`config.mk`:
```
export PLATFORM = asap7
export DESIGN_NAME = output_neuron_mac_flat
export DESIGN_NICKNAME = d
export VERILOG_FILES = /design/src/rtl/nn_pkg.sv /design/src/rtl/output_neuron_mac_if.sv /design/src/rtl/nn_sat_sq.sv /design/src/rtl/output_neuron_mac.sv /design/src/flat_wrapper.sv
export SDC_FILE = /design/constraint.sdc
export NUM_CORES = 2
export LEC_CHECK = 0
export BUFFER_PORTS_ARGS = -buffer_cell BUFx2_ASAP7_75t_R
export CORE_MARGIN = 1.5
export CORE_UTILIZATION = 46
export CORNER = BC
export DETAILED_ROUTE_END_ITERATION = 10
export PLACE_DENSITY = 0.61
export SYNTH_ARGS = -nofsm -noshare
export SYNTH_HDL_FRONTEND = slang
export SYNTH_SLANG_ARGS = --single-unit
```
`constraint.sdc`:
```
# times in ps, capacitances in fF
create_clock -name clk_i -period 2940 [get_ports clk_i]
set_clock_uncertainty 10 [all_clocks]
set_input_delay 441 -clock clk_i [delete_from_list [all_inputs] [get_ports clk_i]]
set_output_delay 441 -clock clk_i [all_outputs]
set_load 1 [all_outputs]
```
`src/rtl/nn_pkg.sv`:
```
// Shared types and helpers for the output neuron MAC.
// FSM encoding, default scale and a signed saturation helper.
package nn_pkg;

    localparam int FRAC_W_DEF = 7;

    typedef enum logic [1:0] {
        S_IDLE = 2'd0,
        S_ACC  = 2'd1,
        S_FIN  = 2'd2,
        S_DONE = 2'd3
    } state_t;

    // Clamp a wide signed value into the range of a w-bit signed number.
    function automatic logic signed [63:0] sat_signed(
        input logic signed [63:0] v,
        input int                 w
    );
        logic signed [63:0] mx;
        logic signed [63:0] mn;
        mx = (64'sd1 <<< (w - 1)) - 64'sd1;
        mn = -(64'sd1 <<< (w - 1));
        if (v > mx)
            return mx;
        else if (v < mn)
            return mn;
        else
            return v;
    endfunction

endpackage

```
`src/rtl/output_neuron_mac_if.sv`:
```
// Pair-input and result-output handshakes of the output neuron.
// master = producer/consumer side, slave = neuron side.
interface output_neuron_mac_if #(
    parameter int X_W   = 10,
    parameter int W_W   = 8,
    parameter int ACC_W = 21
);
    logic                    in_valid_i;
    logic                    in_ready_o;
    logic [X_W-1:0]          x_i;
    logic [W_W-1:0]          w_i;
    logic                    out_valid_o;
    logic                    out_ready_i;
    logic signed [ACC_W-1:0] final_o;
    logic [2*ACC_W-1:0]      loss_o;

    modport master (
        output in_valid_i, x_i, w_i, out_ready_i,
        input  in_ready_o, out_valid_o, final_o, loss_o
    );

    modport slave (
        input  in_valid_i, x_i, w_i, out_ready_i,
        output in_ready_o, out_valid_o, final_o, loss_o
    );
endinterface

```
`src/rtl/nn_sat_sq.sv`:
```
// Finishing stage: saturate, optional ReLU, error vs target, square.
// Purely combinational; the top registers its outputs.
module nn_sat_sq
    import nn_pkg::*;
#(
    parameter int SW      = 25,
    parameter int ACC_W   = 21,
    parameter int TGT_W   = 4,
    parameter int FRAC_W  = FRAC_W_DEF,
    parameter int RELU_EN = 0
) (
    input  logic signed [SW-1:0]    i_sum,
    input  logic [TGT_W-1:0]        i_target,
    output logic signed [ACC_W-1:0] o_final,
    output logic [2*ACC_W-1:0]      o_loss
);
    logic signed [ACC_W-1:0]   w_r;
    logic signed [ACC_W-1:0]   w_relu;
    logic signed [ACC_W-1:0]   w_err;
    logic signed [2*ACC_W-1:0] w_sq;

    assign w_r = ACC_W'(sat_signed(64'(i_sum), ACC_W));

    assign w_relu = (RELU_EN != 0 && w_r[ACC_W-1]) ? '0 : w_r;

    // Target is an integer; shift it onto the product scale first.
    assign w_err = ACC_W'(sat_signed(
        64'(w_relu) - $signed(64'(i_target) << FRAC_W), ACC_W));

    assign w_sq = (2*ACC_W)'(w_err) * (2*ACC_W)'(w_err);

    assign o_final = w_relu;
    assign o_loss  = w_sq;
endmodule

```
`src/rtl/output_neuron_mac.sv`:
```
// Time-multiplexed output neuron: one multiplier, N_IN beats per inference.
// Accumulate, add bias, saturate, and report squared error to backprop.
module output_neuron_mac
    import nn_pkg::*;
#(
    parameter int N_IN    = 9,
    parameter int X_W     = 10,
    parameter int W_W     = 8,
    parameter int FRAC_W  = FRAC_W_DEF,
    parameter int ACC_W   = 21,
    parameter int TGT_W   = 4,
    parameter int RELU_EN = 0
) (
    input  logic                    clk_i,
    input  logic                    rst_i,
    input  logic                    start_i,
    input  logic signed [ACC_W-1:0] bias_i,
    input  logic [TGT_W-1:0]        target_i,
    output logic                    busy_o,
    output_neuron_mac_if.slave      bus
);
    localparam int AW = X_W + W_W + $clog2(N_IN) + 2;
    localparam int PW = X_W + W_W + 1;
    localparam int SW = ((AW > ACC_W) ? AW : ACC_W) + 1;
    localparam int CW = (N_IN > 1) ? $clog2(N_IN) : 1;
    localparam logic [CW-1:0] CNT_LAST = CW'(N_IN - 1);

    state_t                  r_state;
    logic signed [AW-1:0]    r_acc;
    logic [CW-1:0]           r_cnt;
    logic signed [ACC_W-1:0] r_bias;
    logic [TGT_W-1:0]        r_tgt;
    logic                    r_in_ready;
    logic                    r_out_valid;
    logic signed [ACC_W-1:0] r_final;
    logic [2*ACC_W-1:0]      r_loss;

    logic signed [PW-1:0]    w_prod;
    logic signed [SW-1:0]    w_sum;
    logic signed [ACC_W-1:0] w_final;
    logic [2*ACC_W-1:0]      w_loss;
    logic                    w_beat;

    // Activation is unsigned: widen with a zero MSB before the signed multiply.
    assign w_prod = PW'($signed({1'b0, bus.x_i})) * PW'($signed(bus.w_i));
    assign w_sum  = SW'(r_acc) + SW'(r_bias);
    assign w_beat = bus.in_valid_i & r_in_ready;

    nn_sat_sq #(
        .SW      (SW),
        .ACC_W   (ACC_W),
        .TGT_W   (TGT_W),
        .FRAC_W  (FRAC_W),
        .RELU_EN (RELU_EN)
    ) u_sat_sq (
        .i_sum    (w_sum),
        .i_target (r_tgt),
        .o_final  (w_final),
        .o_loss   (w_loss)
    );

    // Control FSM with accumulator, beat counter and registered outputs.
    always_ff @(posedge clk_i or negedge rst_i) begin
        if (!rst_i) begin
            r_state     <= S_IDLE;
            r_acc       <= '0;
            r_cnt       <= '0;
            r_bias      <= '0;
            r_tgt       <= '0;
            r_in_ready  <= 1'b0;
            r_out_valid <= 1'b0;
            r_final     <= '0;
            r_loss      <= '0;
        end else begin
            unique case (r_state)
                S_IDLE: begin
                    if (start_i) begin
                        r_acc      <= '0;
                        r_cnt      <= '0;
                        r_bias     <= bias_i;
                        r_tgt      <= target_i;
                        r_in_ready <= 1'b1;
                        r_state    <= S_ACC;
                    end
                end
                S_ACC: begin
                    if (w_beat) begin
                        r_acc <= r_acc + AW'(w_prod);
                        r_cnt <= r_cnt + 1'b1;
                        if (r_cnt == CNT_LAST) begin
                            r_in_ready <= 1'b0;
                            r_state    <= S_FIN;
                        end
                    end
                end
                S_FIN: begin
                    r_final     <= w_final;
                    r_loss      <= w_loss;
                    r_out_valid <= 1'b1;
                    r_state     <= S_DONE;
                end
                S_DONE: begin
                    if (bus.out_ready_i) begin
                        r_out_valid <= 1'b0;
                        r_state     <= S_IDLE;
                    end
                end
                default: r_state <= S_IDLE;
            endcase
        end
    end

    assign bus.in_ready_o  = r_in_ready;
    assign bus.out_valid_o = r_out_valid;
    assign bus.final_o     = r_final;
    assign bus.loss_o      = r_loss;
    assign busy_o          = (r_state != S_IDLE);
endmodule
```
`src/flat_wrapper.sv`:
```
// flat-port wrapper written by rule: the top's interface ports become plain ports
module output_neuron_mac_flat import nn_pkg::*;
#(
    parameter int N_IN    = 9,
    parameter int X_W     = 10,
    parameter int W_W     = 8,
    parameter int FRAC_W  = FRAC_W_DEF,
    parameter int ACC_W   = 21,
    parameter int TGT_W   = 4,
    parameter int RELU_EN = 0
)
  (clk_i, rst_i, start_i, bias_i, target_i, busy_o, bus_in_valid_i, bus_x_i, bus_w_i, bus_out_ready_i, bus_in_ready_o, bus_out_valid_o, bus_final_o, bus_loss_o);
  output_neuron_mac_if #(.X_W(X_W), .W_W(W_W), .ACC_W(ACC_W)) bus_i ();
  input  logic clk_i;
  input  logic rst_i;
  input  logic start_i;
  input  logic signed [ACC_W-1:0] bias_i;
  input  logic [TGT_W-1:0] target_i;
  output logic busy_o;
  input wire logic [$bits(bus_i.in_valid_i)-1:0] bus_in_valid_i;
  input wire logic [$bits(bus_i.x_i)-1:0] bus_x_i;
  input wire logic [$bits(bus_i.w_i)-1:0] bus_w_i;
  input wire logic [$bits(bus_i.out_ready_i)-1:0] bus_out_ready_i;
  output wire logic [$bits(bus_i.in_ready_o)-1:0] bus_in_ready_o;
  output wire logic [$bits(bus_i.out_valid_o)-1:0] bus_out_valid_o;
  output wire logic [$bits(bus_i.final_o)-1:0] bus_final_o;
  output wire logic [$bits(bus_i.loss_o)-1:0] bus_loss_o;
  assign bus_i.in_valid_i = bus_in_valid_i;
  assign bus_i.x_i = bus_x_i;
  assign bus_i.w_i = bus_w_i;
  assign bus_i.out_ready_i = bus_out_ready_i;
  assign bus_in_ready_o = bus_i.in_ready_o;
  assign bus_out_valid_o = bus_i.out_valid_o;
  assign bus_final_o = bus_i.final_o;
  assign bus_loss_o = bus_i.loss_o;
  output_neuron_mac #(.N_IN(N_IN), .X_W(X_W), .W_W(W_W), .FRAC_W(FRAC_W), .ACC_W(ACC_W), .TGT_W(TGT_W), .RELU_EN(RELU_EN)) u_core (.clk_i(clk_i), .rst_i(rst_i), .start_i(start_i), .bias_i(bias_i), .target_i(target_i), .busy_o(busy_o), .bus(bus_i));
endmodule
```
`asap7_excerpts/config.mk`:
```
# Some lines of asap7/config.mk
# The design's config.mk overrides what is set with ?=.
export DONT_USE_CELLS          = *x1p*_ASAP7* *xp*_ASAP7*
export DONT_USE_CELLS          += SDF* ICG*
export MIN_ROUTING_LAYER       ?= M2
export MIN_CLK_ROUTING_LAYER   ?= M4
export MAX_ROUTING_LAYER       ?= M7
```
`asap7_excerpts/tech.lef`:
```
# Some lines of asap7/lef/asap7_tech_1x_201209.lef
LAYER M1
  TYPE ROUTING ;
  DIRECTION VERTICAL ;
  PITCH 0.036 ;
  WIDTH 0.018 ;
END M1
LAYER M2
  TYPE ROUTING ;
  DIRECTION HORIZONTAL ;
  WIDTH 0.018 ;
  PITCH 0.045 0.036 ;
END M2
LAYER M3
  TYPE ROUTING ;
  DIRECTION VERTICAL ;
  PITCH 0.036 ;
  WIDTH 0.018 ;
END M3
LAYER M4
  TYPE ROUTING ;
  DIRECTION HORIZONTAL ;
  PITCH 0.048 ;
  WIDTH 0.024 ;
END M4
LAYER M5
  TYPE ROUTING ;
  DIRECTION VERTICAL ;
  PITCH 0.048 ;
  WIDTH 0.024 ;
END M5
LAYER M6
  TYPE ROUTING ;
  DIRECTION HORIZONTAL ;
  PITCH 0.064 ;
  WIDTH 0.032 ;
END M6
LAYER M7
  TYPE ROUTING ;
  DIRECTION VERTICAL ;
  PITCH 0.064 ;
  WIDTH 0.032 ;
  TYPE ROUTING ;
  DIRECTION VERTICAL ;
END M7
# Some lines of asap7/lef/asap7sc7p5t_28_R_1x_220121a.lef
SITE asap7sc7p5t
  CLASS CORE ;
  SIZE 0.054 BY 0.270 ;
END asap7sc7p5t
```
`asap7_excerpts/setRC.tcl`:
```
# Some lines of asap7/setRC.tcl
# kohm/um and fF/um, for estimates until the routed wires are extracted.
set_layer_rc -layer M2 -resistance 4.62311E-02 -capacitance 1.84542E-01
set_layer_rc -layer M3 -resistance 3.63251E-02 -capacitance 1.53955E-01
set_layer_rc -layer M4 -resistance 2.03083E-02 -capacitance 1.89434E-01
set_layer_rc -layer M5 -resistance 1.93005E-02 -capacitance 1.71593E-01
set_layer_rc -layer M6 -resistance 1.18619E-02 -capacitance 1.76146E-01
set_layer_rc -layer M7 -resistance 1.25311E-02 -capacitance 1.47030E-01
set_wire_rc -signal -resistance 3.23151E-02 -capacitance 1.73323E-01
set_wire_rc -clock -resistance 5.13971E-02 -capacitance 1.44549E-01
```
`asap7_excerpts/cells.lib`:
```
/* An excerpt, not the whole library; the values are those that the flow read. It holds, for a
   selection of cell families, the type with the most instances after synthesis. It also covers part
   of the worst setup path after synthesis. Delay tables are given for some arcs of that path. All
   files have the units and conditions of the first. Everything else is left out. */
/* asap7/lib/NLDM/asap7sc7p5t_AO_RVT_FF_nldm_211120.lib.gz */
library (asap7sc7p5t_AO_RVT_FF_nldm_211120) {
  delay_model : table_lookup;
  capacitive_load_unit (1,ff);
  leakage_power_unit : "1pW";
  time_unit : "1ps";
  voltage_unit : "1V";
  input_threshold_pct_fall : 50;
  input_threshold_pct_rise : 50;
  nom_temperature : 0;
  nom_voltage : 0.77;
  output_threshold_pct_fall : 50;
  output_threshold_pct_rise : 50;
  slew_lower_threshold_pct_fall : 10;
  slew_lower_threshold_pct_rise : 10;
  slew_upper_threshold_pct_fall : 90;
  slew_upper_threshold_pct_rise : 90;
  operating_conditions (PVT_0P77V_0C) {
    process : 1;
    temperature : 0;
    voltage : 0.77;
  }
  lu_table_template (delay_template_7x7_x1) {
    variable_1 : input_net_transition;
    variable_2 : total_output_net_capacitance;
  }
  cell (AO211x2_ASAP7_75t_R) {
    area : 0.23328;
    pin (Y) {
      direction : output;
      function : "(A1 * A2) + (B) + (C)";
      timing () {
        related_pin : "A1";
        timing_sense : positive_unate;
        timing_type : combinational;
        cell_rise (delay_template_7x7_x1) {
          index_1 ("5, 10, 20, 40, 80, 160, 320");
          index_2 ("1.44, 2.88, 5.76, 11.52, 23.04, 46.08, 92.16");
          values ( \
            "20.6643, 23.3756, 27.951, 36.0845, 51.555, 82.0846, 142.919", \
            "21.9543, 24.679, 29.2505, 37.3836, 52.8594, 83.3849, 144.219", \
            "24.9326, 27.627, 32.1979, 40.3299, 55.8024, 86.3276, 147.162", \
            "30.0757, 32.8025, 37.4103, 45.5674, 61.0224, 91.549, 152.391", \
            "37.5559, 40.2999, 44.9168, 53.1337, 68.7314, 99.3208, 160.133", \
            "48.0627, 51.0278, 55.7505, 63.9473, 79.4922, 110.321, 171.168", \
            "63.0897, 66.408, 71.4269, 79.835, 95.2807, 125.845, 187.06" \
          );
        }
      }
    }
    pin (A1) {
      direction : input;
      capacitance : 0.99904;
    }
    pin (A2) {
      direction : input;
      capacitance : 0.946684;
    }
    pin (B) {
      direction : input;
      capacitance : 0.903784;
    }
    pin (C) {
      direction : input;
      capacitance : 0.944065;
    }
  }
}
/* asap7/lib/NLDM/asap7sc7p5t_INVBUF_RVT_FF_nldm_220122.lib.gz */
library (asap7sc7p5t_INVBUF_RVT_FF_nldm_211120) {
  cell (INVx1_ASAP7_75t_R) {
    area : 0.04374;
    leakage_power () {
      value : 32.6162;
    }
    pin (Y) {
      direction : output;
      function : "!A";
    }
    pin (A) {
      direction : input;
      capacitance : 0.683716;
    }
  }
}
/* asap7/lib/NLDM/asap7sc7p5t_OA_RVT_FF_nldm_211120.lib.gz */
library (asap7sc7p5t_OA_RVT_FF_nldm_211120) {
  lu_table_template (delay_template_7x7_x1) {
    variable_1 : input_net_transition;
    variable_2 : total_output_net_capacitance;
  }
  cell (OA21x2_ASAP7_75t_R) {
    area : 0.10206;
    pin (Y) {
      direction : output;
      function : "(A1 * B) + (A2 * B)";
      timing () {
        related_pin : "A2";
        timing_sense : positive_unate;
        timing_type : combinational;
        cell_fall (delay_template_7x7_x1) {
          index_1 ("5, 10, 20, 40, 80, 160, 320");
          index_2 ("1.44, 2.88, 5.76, 11.52, 23.04, 46.08, 92.16");
          values ( \
            "16.8908, 19.3758, 23.4994, 30.7403, 44.3639, 71.1847, 124.669", \
            "18.2879, 20.7219, 24.8418, 32.0861, 45.7278, 72.5619, 126.048", \
            "21.2878, 23.7336, 27.8441, 35.063, 48.6815, 75.5031, 128.989", \
            "25.9783, 28.526, 32.736, 40.0696, 53.6931, 80.4713, 133.941", \
            "32.7493, 35.4234, 39.6951, 47.078, 60.8561, 87.7316, 141.215", \
            "42.1868, 45.1017, 49.6483, 57.189, 70.8879, 97.8209, 151.503", \
            "55.9443, 59.1944, 64.178, 72.1613, 86.1501, 112.922, 166.247" \
          );
        }
      }
    }
    pin (A1) {
      direction : input;
      capacitance : 0.618357;
    }
    pin (A2) {
      direction : input;
      capacitance : 0.64849;
    }
    pin (B) {
      direction : input;
      capacitance : 0.636321;
    }
  }
}
/* asap7/lib/NLDM/asap7sc7p5t_SIMPLE_RVT_FF_nldm_211120.lib.gz */
library (asap7sc7p5t_SIMPLE_RVT_FF_nldm_250407) {
  lu_table_template (delay_template_7x7) {
    variable_1 : input_net_transition;
    variable_2 : total_output_net_capacitance;
  }
  cell (FAx1_ASAP7_75t_R) {
    area : 0.20412;
    cell_leakage_power : 145.43;
    leakage_power () {
      value : 145.43;
    }
    pin (CON) {
      direction : output;
      function : "(!A * !B) + (!A * !CI) + (!B * !CI)";
    }
    pin (SN) {
      direction : output;
      function : "(A * B * !CI) + (A * !B * CI) + (!A * B * CI) + (!A * !B * !CI)";
    }
    pin (A) {
      direction : input;
      capacitance : 2.04328;
    }
    pin (B) {
      direction : input;
      capacitance : 2.24198;
    }
    pin (CI) {
      direction : input;
      capacitance : 1.65129;
    }
  }
  cell (OR3x1_ASAP7_75t_R) {
    area : 0.08748;
    pin (Y) {
      direction : output;
      function : "(A) + (B) + (C)";
      timing () {
        related_pin : "C";
        timing_sense : positive_unate;
        timing_type : combinational;
        cell_fall (delay_template_7x7) {
          index_1 ("5, 10, 20, 40, 80, 160, 320");
          index_2 ("0.72, 1.44, 2.88, 5.76, 11.52, 23.04, 46.08");
          values ( \
            "19.7481, 22.3152, 26.5745, 33.9556, 47.627, 74.3527, 127.546", \
            "20.6325, 23.1986, 27.4568, 34.8433, 48.5186, 75.2448, 128.466", \
            "22.3352, 24.8895, 29.1497, 36.5426, 50.231, 76.9363, 130.167", \
            "24.8863, 27.5249, 31.9081, 39.4055, 53.1461, 79.8719, 133.097", \
            "28.8688, 31.6153, 36.1276, 43.787, 57.6517, 84.5071, 137.781", \
            "35.5537, 38.5003, 43.2339, 51.0964, 65.1403, 92.0723, 145.468", \
            "46.9844, 50.262, 55.4162, 63.687, 78.1133, 105.19, 158.615" \
          );
        }
      }
    }
    pin (A) {
      direction : input;
      capacitance : 0.653695;
    }
    pin (B) {
      direction : input;
      capacitance : 0.613187;
    }
    pin (C) {
      direction : input;
      capacitance : 0.646268;
    }
  }
  cell (XNOR2x2_ASAP7_75t_R) {
    area : 0.16038;
    cell_leakage_power : 154.365;
    leakage_power () {
      value : 154.365;
    }
    pin (Y) {
      direction : output;
      function : "(A * B) + (!A * !B)";
    }
    pin (A) {
      direction : input;
      capacitance : 1.08224;
    }
    pin (B) {
      direction : input;
      capacitance : 1.01434;
    }
  }
}
```
## Word level (Yosys, flattened, before mapping)

Cells that the tools add are included.

- Register bits after elaboration: 120
- Bits of input ports: 48
- Output and inout port bits: 66
- Logic and storage cells: 58

- $add $sub $neg: 4
- $mul: 2
- Order comparisons: 4
- Eq/ne operators: 8
- Mux-type cells: 21
- Bitwise gates (word level): 1
- Reductions and logical operators: 9

Operators with widths:

| cell | count |
|---|---|
| $mux 21 | 4 |
| $mux 24 | 2 |
| $pmux 24 s2 | 1 |
| $mul 21x21->42 | 1 |
| $add 24x21->25 | 1 |
| $gt 25x21->1 const B | 1 |
| $lt 25x21->1 const B | 1 |
| $add 24x19->24 | 1 |
| $gt 22x21->1 const B | 1 |
| $lt 22x21->1 const B | 1 |
| $sub 21x12->22 | 1 |
| $mul 11x8->19 | 1 |
| $mux 2 | 4 |
| $mux 4 | 2 |
| $pmux 2 s4 | 1 |
| $pmux 4 s2 | 1 |
| $reduce_and 4->1 | 2 |
| $reduce_bool 2->1 | 3 |
| $add 4x1->4 const B | 1 |
| $eq 2x2->1 const B | 2 |
| $eq 4x4->1 const B | 1 |
| $mux 1 | 4 |
| $ne 2x1->1 const B | 2 |
| $ne 2x2->1 const B | 2 |
| 6 further kinds | 8 |

## Logic depth before layout (Yosys ltp)

- Depth after elaboration: 9
- Depth in mapped cells: 63
- Gate-level depth less buffers: 58

## Hierarchy

Synthesis repeated with hierarchy kept, for this count alone.

- Cells, all modules: 3344
- Area total of the unflattened synthesis: 390.525 um^2

By module, submodules not included:

| module | instances | cells each | area an instance (um^2) | sequential area each (um^2) |
|---|---|---|---|---|
| nn_sat_sq | 1 | 2281 | 249.085 | 0.000 |
| output_neuron_mac | 1 | 1063 | 141.441 | 45.490 |

## Least setup slack after synthesis

Ideal clock, no wire load.

- Kind: reg2reg
- From: register u_core.r_acc[5]
- To: register u_core.r_loss[38] (netlist: u_core.bus.loss_o[38])
- Library setup time: 14.7 ps
- Data arrival time: 1536.5 ps
- Data required time: 2915.3 ps
- Path slack: 1378.8 ps
- Cell stages (with the launch flop): 64
- Path buffers: 10
- Period minus slack after synthesis: 1561.2 ps
- Path through: DFFASRHQNx1 BUFx2 XNOR2x2 OR4x1 AO21x1 AO21x1 OA21x2 OA21x2 AO21x1 FAx1 OR2x2 OR3x1 AO21x1 AND4x1 OA31x2 BUFx4f BUFx2 AO21x1 [... 28 more ...] OR5x1 AND4x1 AOI221x1 AO211x2 OA211x2 OA31x2 AO211x2 AO222x2 AOI221x1 OR4x1 MAJx2 MAJx2 MAJx2 AO21x1 AND2x2 OA21x2 XNOR2x2 OA21x2

- Longest elaborated chain between the ends: 9
- Elaborated cells on any way between the ends: 11
- Classes of those cells: 2 x add/sub; 1 x mul; 4 x order compare; 4 x mux

Ends and longest elaborated chain:

| element | line | source |
|---|---|---|
| start: declaration | output_neuron_mac.sv:29 | `logic signed [AW-1:0] r_acc;` |
| start signal: assignment | output_neuron_mac.sv:88 | `r_acc <= r_acc + AW'(w_prod);` |
| $add 24x21->25 (*) | output_neuron_mac.sv:46 | `assign w_sum = SW'(r_acc) + SW'(r_bias);` |
| $lt 25x21->1 | nn_pkg.sv:25 | `else if (v < mn)` |
| $mux 21 | nn_pkg.sv:25 |  |
| $mux 21 (*) | nn_pkg.sv:23 | `if (v > mx)` |
| $sub 21x12->22 (*) | nn_sat_sq.sv:28 | `64'(w_relu) - $signed(64'(i_target) << FRAC_W), ACC_W));` |
| $lt 22x21->1 | nn_pkg.sv:25 |  |
| $mux 21 | nn_pkg.sv:25 |  |
| $mux 21 (*) | nn_pkg.sv:23 |  |
| $mul 21x21->42 (*) | nn_sat_sq.sv:30 | `assign w_sq = (2*ACC_W)'(w_err) * (2*ACC_W)'(w_err);` |
| end signal: assignment | output_neuron_mac.sv:98 | `r_loss <= w_loss;` |
| end: declaration | output_neuron_mac.sv:36 | `logic [2*ACC_W-1:0] r_loss;` |

Every way passes the cells marked *; elsewhere a longest branch is shown, timed or not.
A chain may end at the register's enable or synchronous reset.

## Final worst setup path

- From: register u_core.r_acc[17]
- To: register u_core.r_loss[38] (netlist: u_core.bus.loss_o[38])

Same word-level chain as after synthesis.

## The excerpt's cells in the synthesized netlist

Instances and area:

| cell | count | area (um^2) |
|---|---|---|
| INVx1 | 712 | 31.143 |
| FAx1 | 365 | 74.504 |
| XNOR2x2 | 295 | 47.312 |
| OA21x2 | 100 | 10.206 |
| OR3x1 | 39 | 3.412 |
| AO211x2 | 10 | 2.333 |
| types not in the excerpt (43) | 1710 | 208.348 |
| total | 3231 | 377.258 |

## Worst setup path after synthesis, arc by arc

Ideal clock, no wire load.

- Kind: reg2reg
- Launch clock arrival: 0.0 ps

Arc by arc:

| cell | pins | transitions | slew at the input (ps) | fanout | load capacitance (fF) | cell delay (ps) |
|---|---|---|---|---|---|---|
| DFFASRHQNx1 | CLK -> QN | rise -> rise | 0.0 | 2 | 2.62 | 43.7 |
| BUFx2 | A -> Y | rise -> rise | 25.8 | 7 | 6.49 | 25.6 |
| XNOR2x2 | B -> Y | rise -> fall | 22.4 | 2 | 1.72 | 28.5 |
| OR4x1 | D -> Y | fall -> fall | 9.3 | 1 | 0.63 | 25.8 |
| AO21x1 | B -> Y | fall -> fall | 9.5 | 2 | 1.21 | 17.5 |
| AO21x1 | A2 -> Y | fall -> fall | 9.5 | 7 | 4.98 | 25.7 |
| OA21x2 | A2 -> Y | fall -> fall | 27.1 | 3 | 2.36 | 24.6 |
| OA21x2 | A2 -> Y | fall -> fall | 10.8 | 1 | 0.63 | 17.2 |
| AO21x1 | B -> Y | fall -> fall | 6.2 | 1 | 1.65 | 18.0 |
| FAx1 | CI -> SN | fall -> fall | 11.7 | 6 | 3.99 | 69.2 |
| OR2x2 | A -> Y | fall -> fall | 60.7 | 2 | 1.28 | 25.8 |
| OR3x1 | C -> Y | fall -> fall | 8.9 | 2 | 1.87 | 24.3 |
| [... 42 more ...] | -- | -- | -- | -- | -- | -- |
| AO211x2 | A1 -> Y | rise -> rise | 12.2 | 2 | 1.69 | 23.1 |
| AO222x2 | C2 -> Y | rise -> rise | 10.5 | 2 | 1.53 | 19.1 |
| AOI221x1 | B1 -> Y | rise -> fall | 10.6 | 1 | 0.66 | 11.5 |
| OR4x1 | A -> Y | fall -> fall | 20.5 | 2 | 2.16 | 30.8 |
| MAJx2 | C -> Y | fall -> fall | 17.2 | 1 | 1.08 | 22.0 |
| MAJx2 | C -> Y | fall -> fall | 9.3 | 2 | 2.16 | 21.9 |
| MAJx2 | C -> Y | fall -> fall | 11.8 | 2 | 1.71 | 21.8 |
| AO21x1 | A2 -> Y | fall -> fall | 10.8 | 1 | 0.55 | 14.6 |
| AND2x2 | A -> Y | fall -> fall | 6.4 | 3 | 2.20 | 16.5 |
| OA21x2 | A2 -> Y | fall -> fall | 9.1 | 1 | 0.92 | 17.1 |
| XNOR2x2 | B -> Y | fall -> rise | 6.8 | 1 | 0.65 | 19.6 |
| OA21x2 | A2 -> Y | rise -> rise | 6.6 | 1 | 0.62 | 14.2 |

- Data arrival time: 1536.5 ps
- Data required time: 2915.3 ps
- Path slack: 1378.8 ps

==> impl_metrics.toml <==
[logic_synthesis]
yosysUniqueCellTypes = 49
post_synth.cell_area_avg_sq_um = 0.117
netlist_area_sq_um = 377
yosys_warnings = 1
syn-instance-count = 3231
synth_ff_type = "DFFASRHQNx1"
synth_seq_cells = 119
seq_area_frac_synth_pct = 12.0
async_flop_share_pct = 100

[detailed_routing]
via_per_inst = 7.19
routedWlPerCell_microns = 2.29
via_count = 25812
m3_length_microns = 4260
drt-initial-drc-count = 693
antenna_left = 0
routed_wl_microns = 8240
dr.pass1.iters = 4
wl_m4_microns = 722
drt-m2-wl_microns = 3120
drc = 0

[global_route]
grt-ovfl-total = 0
grt_max_degree = 94
grt_use_total_pct = 10.1
grt_pass1_vias = 23970
grt_first_pass_wirelength_microns = 13000

[timing]
final-setup-viol-count = 0
rsz0062_at_grt = "no"
finalSetupTns_ps = 0
finalCritPeriodShare_pct = 57.1
min_period_ps = 1680
slew_headroom_pct = 29.9
max_freq_mhz = 595
drv_slew = 0
tightest_slew_ps = 224
hold_viol_final = 0

[min_path]
hold-path-cell-count = 1
hold_path_end = "u_core.bus.final_o[0]$_DFFE_PN0P_"
hp-start = "u_core.bus.final_o[0]$_DFFE_PN0P_"
hold_path_class = "register to register"

[worst_setup_path]
reg2reg_slack_ps = 1260
start_kind = "register"
endpoint_kind = "register"
critPathSlowestCell = "FAx1"
max_stage_delay_ps = 149
r2r-start = "u_core.r_acc[17]$_DFFE_PN0P_"
critPathKind = "register to register"
cp_data_arrival_time_ps = 1716
reg2reg_depth = 53
path_max_fanout = 93
cpMostUsedCell = "FAx1"
regToRegEndpoint = "u_core.bus.loss_o[38]$_DFFE_PN0P_"
crit_required_ps = 2976

[run_status]
outcome = "finished, final reports clean"

[layout]
layout_commonest_cell = "INVx1"
fin_nets = 3729
area_delta_synth_final_pct = 4.74
final_cell_mix = "INVx1 (712), FAx1 (365), XNOR2x2 (295)"
layout-drive-gt1-share_pct = 35.1
diodes = 0

[place]
dp_hpwl_microns = 6610
port-buffer-count = 112
gp_congestion = 0.600

[cts]
cts_setup_buffers = 0
clk_pin_slew_ps = 13
insertion_delay_ps = 70
h-tree-depth = 4
clockBufferDepth = 2
cts_resized = 0
numCtsBuffers = 17
ctsHoldBuffers = 0
root_buffer = "BUFx8"
clock_sinks = 119
cts_tree = "done"

[die]
start_util_pct = 46.5
core_area_sq_um = 811
die_area_sq_um = 1000
die_w_microns = 31.6
die_y_microns = 31.6
rows = 105
io_pins = 114

[run]
maxCapViolCount = 0
## Yosys cell counts, drive strengths merged, types with 7 or more instances
cell         n  area [sq um]
AND2       231          20.2
AND3       159          13.9
AND4        23          2.35
AND5         8         0.933
AO21       190          16.6
AO211       10          2.33
AO22        17          2.23
AO32        30          3.50
AOI21       30          3.50
AOI211       7          1.22
BUF        173          13.3
DFFASRHQN  119          45.1
FA         365          74.5
INV        713          31.2
MAJ        129          16.9
NAND2      147          12.9
NOR2       112          9.80
OA21       100          10.2
OA211       24          2.80
OA22         9          1.31
OA31         7          1.53
OAI21       34          3.97
OAI22        9          1.31
OR2         63          5.51
OR3         40          3.51
OR4         13          1.33
OR5          8         0.933
XNOR2      298          47.8
XOR2       131          21.0
## state kept, by name, summed over array words and instances, names as in the netlist
name,flops
u_core.r_state,2
u_core.r_cnt,4
u_core.bus.final_o,21
u_core.r_acc,24
u_core.r_tgt,4
u_core.bus.out_valid_o,1
u_core.bus.in_ready_o,1
u_core.r_bias,21
u_core.bus.loss_o,41
## layout make-up
type / count / area, sq um
fillers: 4452 / 416
multi-input cells: 2224 / 288
flip-flops and latches: 119 / 45.1
inverters: 713 / 31.2
repair buffers: 121 / 9.08
well taps: 263 / 7.67
clock buffers: 17 / 5.31
tie cells: 120 / 5.25
clock inverters: 15 / 3.83
## metrics by stage
| stage | setup WS (ps) | util (%) | cell area, sq um | hold slack [ps] | cells |
|---|---|---|---|---|---|
| detailed placement | 1260 | 47.6 | 386 | 31.0 | 3560 |
| global route | 1194 | 48.7 | 395 | 32.7 | 3592 |
| CTS | 1247 | 48.7 | 395 | 31.2 | 3592 |
| global placement | 1276 | 47.5 | 386 | 29.7 | 3559 |
| floorplan | 1379 | - | 382 | 28.1 | 3349 |
| finish | 1260 | 48.7 | 395 | 30.6 | 3592 |
## logic make-up after synthesis
family | count (synthesis) | synth area share [%]
flip-flops | 119 | 12.0
XOR/XNOR | 429 | 18.2
adder cells (fa/ha/maj) | 494 | 24.2
AND/OR/NAND/NOR | 812 | 19.3
other | 2 | 0.0232
buffers and inverters | 886 | 11.8
AO/OA/AOI/OAI | 489 | 14.5
## critical path, delay by kind of cell, from the launching register on
family / cells / cell delay (ps)
adder cells (fa/ha/maj): 11 / 486
AND/OR/NAND/NOR: 14 / 428
AO/OA/AOI/OAI: 19 / 406
XOR/XNOR: 3 / 101
buffers and inverters: 6 / 85
flip-flops: 1 / 72
## worst max path at each step
stage	startpoint	end
final	u_core.r_acc[17]$_DFFE_PN0P_	u_core.bus.loss_o[38]$_DFFE_PN0P_
after global routing	u_core.r_acc[17]$_DFFE_PN0P_	u_core.bus.loss_o[38]$_DFFE_PN0P_
after CTS	u_core.r_acc[17]$_DFFE_PN0P_	u_core.bus.loss_o[38]$_DFFE_PN0P_
after detailed placement	u_core.r_acc[17]$_DFFE_PN0P_	u_core.bus.loss_o[38]$_DFFE_PN0P_
after global placement	u_core.r_acc[17]$_DFFE_PN0P_	u_core.bus.loss_o[38]$_DFFE_PN0P_
after floorplan	u_core.r_acc[5]$_DFFE_PN0P_	u_core.bus.loss_o[38]$_DFFE_PN0P_
## per-layer routing
layer	vias to the layer above	GRT usage (%)	part of all wire [%]
M1	9274	-	-
M2	15132	23.8	38
M3	1295	21.4	52
M4	109	2.23	8.8
M5	2	1.61	1.6
M6	0	0	0.024
M7	-	0	0
Power is not shown: default switching activity piles up to over one toggle a cycle in this logic, so the estimate is an artifact.
